[src/rtl/game_control.sv]
// game_control
// Match sequencer for a two-player paddle game. It turns the start button and
// the goal sensors into a serve / play / game-over flow, keeps both scores and
// reports the winner.
//
// Parameters
//   TICK_DIV    : clk cycles per game tick
//   SERVE_DELAY : game ticks the ball is held at centre before each serve (2..65535)
//   WIN_SCORE   : points needed to win the match (1..15)
//
// Ports
//   clk         : system clock, all logic on the rising edge
//   rst         : asynchronous, active-low reset
//   start       : player start button (level, synchronous to clk)
//   goal        : 2'b11 left goal hit (right scores), 2'b10 right goal hit (left scores)
//   state       : 1 while the ball is in play, 0 while it is held at centre
//   adv         : serve control, adv[1] forces direction, adv[0]=1 serves leftward
//   score_left  : left player's points
//   score_right : right player's points
//   winner      : 2'b00 none, 2'b10 left won, 2'b11 right won

module game_control #(
   parameter int TICK_DIV    = 220000,
   parameter int SERVE_DELAY = 1000,
   parameter int WIN_SCORE   = 7
) (
   input  logic       clk,
   input  logic       rst,
   input  logic       start,
   input  logic [1:0] goal,
   output logic       state,
   output logic [1:0] adv,
   output logic [3:0] score_left,
   output logic [3:0] score_right,
   output logic [1:0] winner
);

   localparam int              TW         = (TICK_DIV > 1) ? $clog2(TICK_DIV) : 1;
   localparam logic [TW-1:0]   TICK_LAST  = TW'(TICK_DIV - 1);
   localparam logic [15:0]     SERVE_LAST = 16'(SERVE_DELAY - 1);
   localparam logic [3:0]      WIN_VAL    = 4'(WIN_SCORE);

   typedef enum logic [1:0] {
      IDLE,
      SERVE,
      PLAY,
      OVER
   } fsm_t;

   fsm_t        fsm;
   fsm_t        fsm_next;

   logic [TW-1:0] tick_cnt;
   logic          tick;

   logic [15:0] serve_cnt;
   logic [15:0] serve_cnt_next;

   logic        start_prev;
   logic        start_armed;
   logic        goal_prev_hit;
   logic        start_ev;
   logic        goal_ev;

   logic [1:0]  adv_next;
   logic [1:0]  winner_next;
   logic [3:0]  score_left_next;
   logic [3:0]  score_right_next;
   logic [3:0]  left_inc;
   logic [3:0]  right_inc;

   // Free-running tick divider. It is never re-phased by the game flow, so a
   // serve may see its first tick anywhere from one to TICK_DIV clocks after
   // it begins.
   always_ff @(posedge clk or negedge rst) begin
      if (!rst) begin
         tick_cnt <= '0;
      end else if (tick_cnt == TICK_LAST) begin
         tick_cnt <= '0;
      end else begin
         tick_cnt <= tick_cnt + TW'(1);
      end
   end

   assign tick = (tick_cnt == TICK_LAST);

   // Edge detection on the buttons and goal sensors. start_armed only sets
   // once start has been seen low, so a button still held down when reset is
   // released cannot launch a game; the player must let go and press again.
   always_ff @(posedge clk or negedge rst) begin
      if (!rst) begin
         start_prev    <= 1'b0;
         start_armed   <= 1'b0;
         goal_prev_hit <= 1'b0;
      end else begin
         start_prev    <= start;
         start_armed   <= start_armed | ~start;
         goal_prev_hit <= goal[1];
      end
   end

   // A goal is any code with the top bit set (10 or 11); moving straight from
   // one goal code to the other is still the same held contact, not a new event.
   assign start_ev  = start & ~start_prev & start_armed;
   assign goal_ev   = goal[1] & ~goal_prev_hit;
   assign left_inc  = score_left + 4'd1;
   assign right_inc = score_right + 4'd1;

   // Next-state and next-output logic for the match flow.
   always_comb begin
      fsm_next         = fsm;
      serve_cnt_next   = serve_cnt;
      adv_next         = adv;
      winner_next      = winner;
      score_left_next  = score_left;
      score_right_next = score_right;

      case (fsm)
         IDLE, OVER: begin
            if (start_ev) begin
               score_left_next  = 4'd0;
               score_right_next = 4'd0;
               adv_next         = 2'b00;
               winner_next      = 2'b00;
               serve_cnt_next   = 16'd0;
               fsm_next         = SERVE;
            end
         end

         SERVE: begin
            if (tick) begin
               if (serve_cnt == SERVE_LAST) begin
                  fsm_next = PLAY;
               end else begin
                  serve_cnt_next = serve_cnt + 16'd1;
               end
            end
         end

         PLAY: begin
            if (goal_ev) begin
               if (goal[0]) begin
                  score_right_next = right_inc;
                  if (right_inc == WIN_VAL) begin
                     winner_next = 2'b11;
                     fsm_next    = OVER;
                  end else begin
                     adv_next       = 2'b11;
                     serve_cnt_next = 16'd0;
                     fsm_next       = SERVE;
                  end
               end else begin
                  score_left_next = left_inc;
                  if (left_inc == WIN_VAL) begin
                     winner_next = 2'b10;
                     fsm_next    = OVER;
                  end else begin
                     adv_next       = 2'b10;
                     serve_cnt_next = 16'd0;
                     fsm_next       = SERVE;
                  end
               end
            end
         end

         default: begin
            fsm_next = IDLE;
         end
      endcase
   end

   // Match registers. The ball-in-play flag follows the registered FSM, so it
   // lags the state change by one clock.
   always_ff @(posedge clk or negedge rst) begin
      if (!rst) begin
         fsm         <= IDLE;
         serve_cnt   <= 16'd0;
         adv         <= 2'b00;
         winner      <= 2'b00;
         score_left  <= 4'd0;
         score_right <= 4'd0;
         state       <= 1'b0;
      end else begin
         fsm         <= fsm_next;
         serve_cnt   <= serve_cnt_next;
         adv         <= adv_next;
         winner      <= winner_next;
         score_left  <= score_left_next;
         score_right <= score_right_next;
         state       <= (fsm == PLAY);
      end
   end

endmodule

[config.mk]
export PLATFORM = ihp-sg13g2
export DESIGN_NAME = game_control
export DESIGN_NICKNAME = d
export VERILOG_FILES = /design/src/rtl/game_control.sv
export SDC_FILE = /design/constraint.sdc
export NUM_CORES = 1
export LEC_CHECK = 0
export ABC_AREA = 1
export CAP_MARGIN = 20
export CORE_ASPECT_RATIO = 1.75
export CORE_MARGIN = 30
export CORE_UTILIZATION = 28
export CTS_BUF_LIST = sg13g2_buf_2 sg13g2_buf_4 sg13g2_buf_8
export CTS_CLUSTER_SIZE = 7
export DETAILED_ROUTE_END_ITERATION = 6
export DONT_BUFFER_PORTS = 1
export GPL_ROUTABILITY_DRIVEN = 0
export SLEW_MARGIN = 20
export SYNTH_ARGS = -nofsm -noshare
export SYNTH_HDL_FRONTEND = slang
export SYNTH_SLANG_ARGS = --single-unit
[constraint.sdc]
create_clock -name clk -period 3.2 [get_ports clk]
set_input_delay 0.32 -clock clk [delete_from_list [all_inputs] [get_ports clk]]
set_output_delay 0.32 -clock clk [all_outputs]
set_load 0.02 [all_outputs]
Word level (Yosys, flattened, before mapping):

Index checks and enable logic that the tools add are counted.

* multiplexer cells: 35
* reduce and logical (&&, ||, !) cells: 9
* add/sub/neg operators: 4
* equal/unequal tests: 18
* bitwise gates (word level): 7

Operators by type and width (number)
* $mux W16: 7
* $pmux W16 S3: 1
* $mux W2: 16
* $mux W4: 5
* $add A18 B1 Y18 const B: 1
* $eq A18 B18 Y1 const B: 1
* $mux W18: 1
* $add A16 B1 Y16 const B: 1
* $eq A16 B10 Y1 const B: 1
* $pmux W4 S2: 2
* $ne A2 B2 Y1 const B: 7
* $ne A3 B3 Y1 const B: 4
* $reduce_and A4 Y1: 3
* $reduce_and A5 Y1: 2
* $add A4 B1 Y4 const B: 2
* $eq A4 B3 Y1 const B: 2
* $pmux W2 S2: 2
* $pmux W2 S3: 1
* $reduce_and A6 Y1: 1
* $eq A2 B2 Y1 const B: 2
* $and A1 B1 Y1: 3
* $not A1 Y1: 3
* $eq A2 B1 Y1 const B: 1
* $logic_not A2 Y1: 1
* other kinds (3): 3

* input port bits: 5
* output and inout port bits: 13
* register bits after elaboration: 52
* word-level logic and storage cells: 84

Logic depth before layout (Yosys ltp):

* depth after elaboration: 6
* mapped depth: 15
* depth with buffers taken out: 14

Least setup slack after synthesis:

No wires, ideal clock.

* kind: register to register
* start: register tick_cnt[0]
* end: register tick_cnt[17]
* stages on the path, launching flop included: 10
* data arrival time: 1.284 ns
* library setup time: 0.119 ns
* required time: 3.081 ns
* buffers on the path: 0
* clock period less this slack: 1.403 ns
* setup slack: 1.797 ns
* cell sequence: dfrbpq_1 -> nand2_2 -> nor3_2 -> nand4_1 -> nor3_2 -> nand3_1 -> nor3_2 -> nand3_1 -> nand2_1 -> nor2b_2

* longest elaborated chain between the ends: 2

RTL lines
* start, declared: line 53 `logic [TW-1:0] tick_cnt;`
* start signal, assigned: line 81 `tick_cnt <= tick_cnt + TW'(1);`
* $add A18 B1 Y18 / $eq A18 B18 Y1 (equally long branches): line 81, 78
* $mux W18 *: line 78 `end else if (tick_cnt == TICK_LAST) begin`

Mark *: on every way between the ends. The rest lies on a longest branch, timed or not.
A chain may end at the register's enable or synchronous reset.

Worst setup path after layout:

Ends and elaborated chain as after synthesis.

==> results.toml <==
[sta]
fanout_violations = 0
final.setup.tns_ns = 0
skew_ns = 0.00255
max_freq_mhz = 598
maxSlewViolCount = 0
worst_pin_slew_ns = 0.266
period_needed_ns = 1.67
setup_viol = 0
rsz0062_at_grt = "false"
fin_crit_sh_pct = 52.3
relSlewSlack_pct = 89.4
hold_viol = 0

[clock_network]
tritoncts = "done"
clock_path_buffers = 2
clk_latency_ns = 0.18
postCtsSetupRepairBufs = 0
root_buffer = "buf_8"
clkTransAtPathRegs_ns = 0.03
cts_resized = 0
hold_buffers = 0
cts.htree.levels = 3
clock-sinks = 52
numCtsBuffers = 9

[setup_path]
cp_slowest_cell = "nand4_1"
arrival_ns = 1.73
cp_top_family = "simple AND/OR/NAND/NOR gates"
path_class = "reg2reg"
worst_path_largest_cell_delay_ns = 0.23
worstPathCellList = "nand2_2 > nor3_2 > nand4_1 > nor3_2 > nand3_1 > nor3_2 > nand3_1 > nand2_1 > nor2b_2"
start_kind = "flip-flop"
critPathRequiredTime_ns = 3.26
endpoint_kind = "flip-flop"
worstPathMaxFanout = 5
critPathBufInv = 0
cpMostUsedCell = "nor3_2"

[logic_synthesis]
yosys_register_bits = 52
synth.yosys.seq_area_share_pct = 56.8
synth_area_leaders = "dfrbpq_1 57%, inv_1 5.8%, nor2_1 5.7%, a21oi_1 5.1%, nand2_1 4.9%"
syn-instance-count = 286
synth_top_area_share_pct = 56.8
syn_area_per_cell_um2 = 15.7
yosys.area.top_type = "dfrbpq_1"
synth_fp_nets = 291
synth_warnings = 1
synth.distinct_cells = 24
synth_area_mm2 = 0.00449

[global_route]
grt_max_degree = 53
grt_usage_pct = 3.05
grt_pass1_wl_um = 11900
grt-ovfl-total = 0
grt_pass1_vias = 1880
antenna_found_initial = 0

[pwr]
combPwrFrac_pct = 14.1
seq_power_share_pct = 64.3
cellLeakagePower_nw = 702
switching_power_mw = 0.411
p_clk_share_pct = 21.5
max-vdd-ir-drop_mv = 4.40
power.density_mw_per_mm2 = 360
power_mw = 1.70
p_int_mw = 1.29
p_sw_share_pct = 24.2

[layout]
syn_to_final_growth_pct = 5.05
diodes = 0
fin_util_pct = 29.8
final_nets = 302
drive_gt1_share_pct = 7.02

[floorplanning]
die_w_um = 156
die_area_mm2 = 0.0354
nWellTaps = 0
initial_core_util_pct = 28.4
io_pins = 18
core_area_mm2 = 0.0158
chipHeight_um = 227
num_rows = 44

[routing]
ant_nets = 0
drc = 0
drtIter0Drc = 125
drt-pass1-iter-count = 4
wire_per_inst_um = 24.7
avgViaCountPerCell = 6.26
postRouteWirelength_um = 7390
vias = 1872

[run]
max-cap-violations = 0

[min_path]
hp-class = "in2reg"

[placed_design]
portBuffers = 0
hpwl_um = 5570

[outcome]
status = "finished clean"
[worst paths after layout]
check	startpoint	endpoint	slack (ns)	depth (start not counted)
max in group asynchronous	rst	tick_cnt[1]$_DFF_PN0_	2.90	0
min in group asynchronous	rst	serve_cnt[6]$_DFFE_PN0P_	0.25	0
setup / recovery	tick_cnt[0]$_DFF_PN0_	tick_cnt[17]$_DFF_PN0_	1.53	9
setup reg to reg	tick_cnt[0]$_DFF_PN0_	tick_cnt[17]$_DFF_PN0_	1.53	9
hold reg to reg	start_armed$_DFF_PN0_	start_armed$_DFF_PN0_	0.28	2
hold / removal	goal[1]	goal_prev_hit$_DFF_PN0_	0.17	0
[routing by layer]
layer	vias up	track usage, %	wire length, um
Metal3	32	4.31	3020
Metal2	844	8.22	4140
Metal5	-	0	0
Metal4	0	0.115	224
Metal1	996	-	-
[placed cells by master, fill, tap and decap left out, types with 4 or more instances in the layout]
| cell type | instances |
|---|---|
| nor4_1 | 5 |
| buf_8 | 9 |
| xor2_1 | 4 |
| nand4_1 | 7 |
| nand2_1 | 30 |
| xnor2_1 | 4 |
| a21oi_1 | 25 |
| and2_1 | 4 |
| dfrbpq_1 | 52 |
| nand3_1 | 12 |
| o21ai_1 | 16 |
| nor2_1 | 35 |
| inv_1 | 52 |
| nor3_1 | 21 |
[flip-flops by register name (all words and copies together) (netlist names)]
name	flops
adv	2
fsm	2
goal_prev_hit	1
score_left	4
score_right	4
serve_cnt	16
start_armed	1
start_prev	1
state	1
tick_cnt	18
winner	2
[stage by stage]
step	instance area, um^2	hold WS, ns	setup WS (ns)	std cells
4_1_cts	4720	0.157	1.52	299
6_report	4720	0.170	1.53	299
5_1_grt	4720	0.145	1.34	299
3_3_place_gp	4480	0.269	1.53	286
2_1_floorplan	4490	0.258	1.80	286
3_5_place_dp	4480	0.272	1.47	286
[power groups by stage]
| stage | sequential, mW | combinational, mW | clock [mW] |
|---|---|---|---|
| 2_1_floorplan | 1.08 | 0.193 | 0 |
| 3_3_place_gp | 1.10 | 0.234 | 0 |
| 3_5_place_dp | 1.10 | 0.242 | 0 |
| 4_1_cts | 1.10 | 0.242 | 0.377 |
| 5_1_grt | 1.10 | 0.279 | 0.401 |
| 6_report | 1.09 | 0.240 | 0.365 |
[synthesized netlist by cell type]
cell type and number:
xnor2_1 4, a21oi_1 25, inv_1 48, nor4_1 5
nor2b_2 1, inv_2 3, o21ai_1 16, nor2_1 35
nor2b_1 3, a21o_1 1, dfrbpq_1 52, nor2_2 3
nor3_1 21, or2_1 1, nor3_2 3, nand2b_1 3
nand2_2 2, nand4_1 7, and2_1 4, xor2_1 4
nand2_1 30, nand3_1 12, and3_1 2, buf_4 1
[layout make-up]
type,count,area (um^2)
Sequential cell,52,2550
Clock inverter,4,21.8
Multi-Input combinational cell,182,1640
Timing Repair Buffer,1,7.26
Fill cell,1086,11100
Clock buffer,9,212
Inverter,51,283
[logic make-up after synthesis]
group	synth area share [%]
simple gates	25.5
xor+xnor	2.59
buf+inv	6.63
compound gates	8.57
flops	56.8
Power figures use the tool's default switching activity.
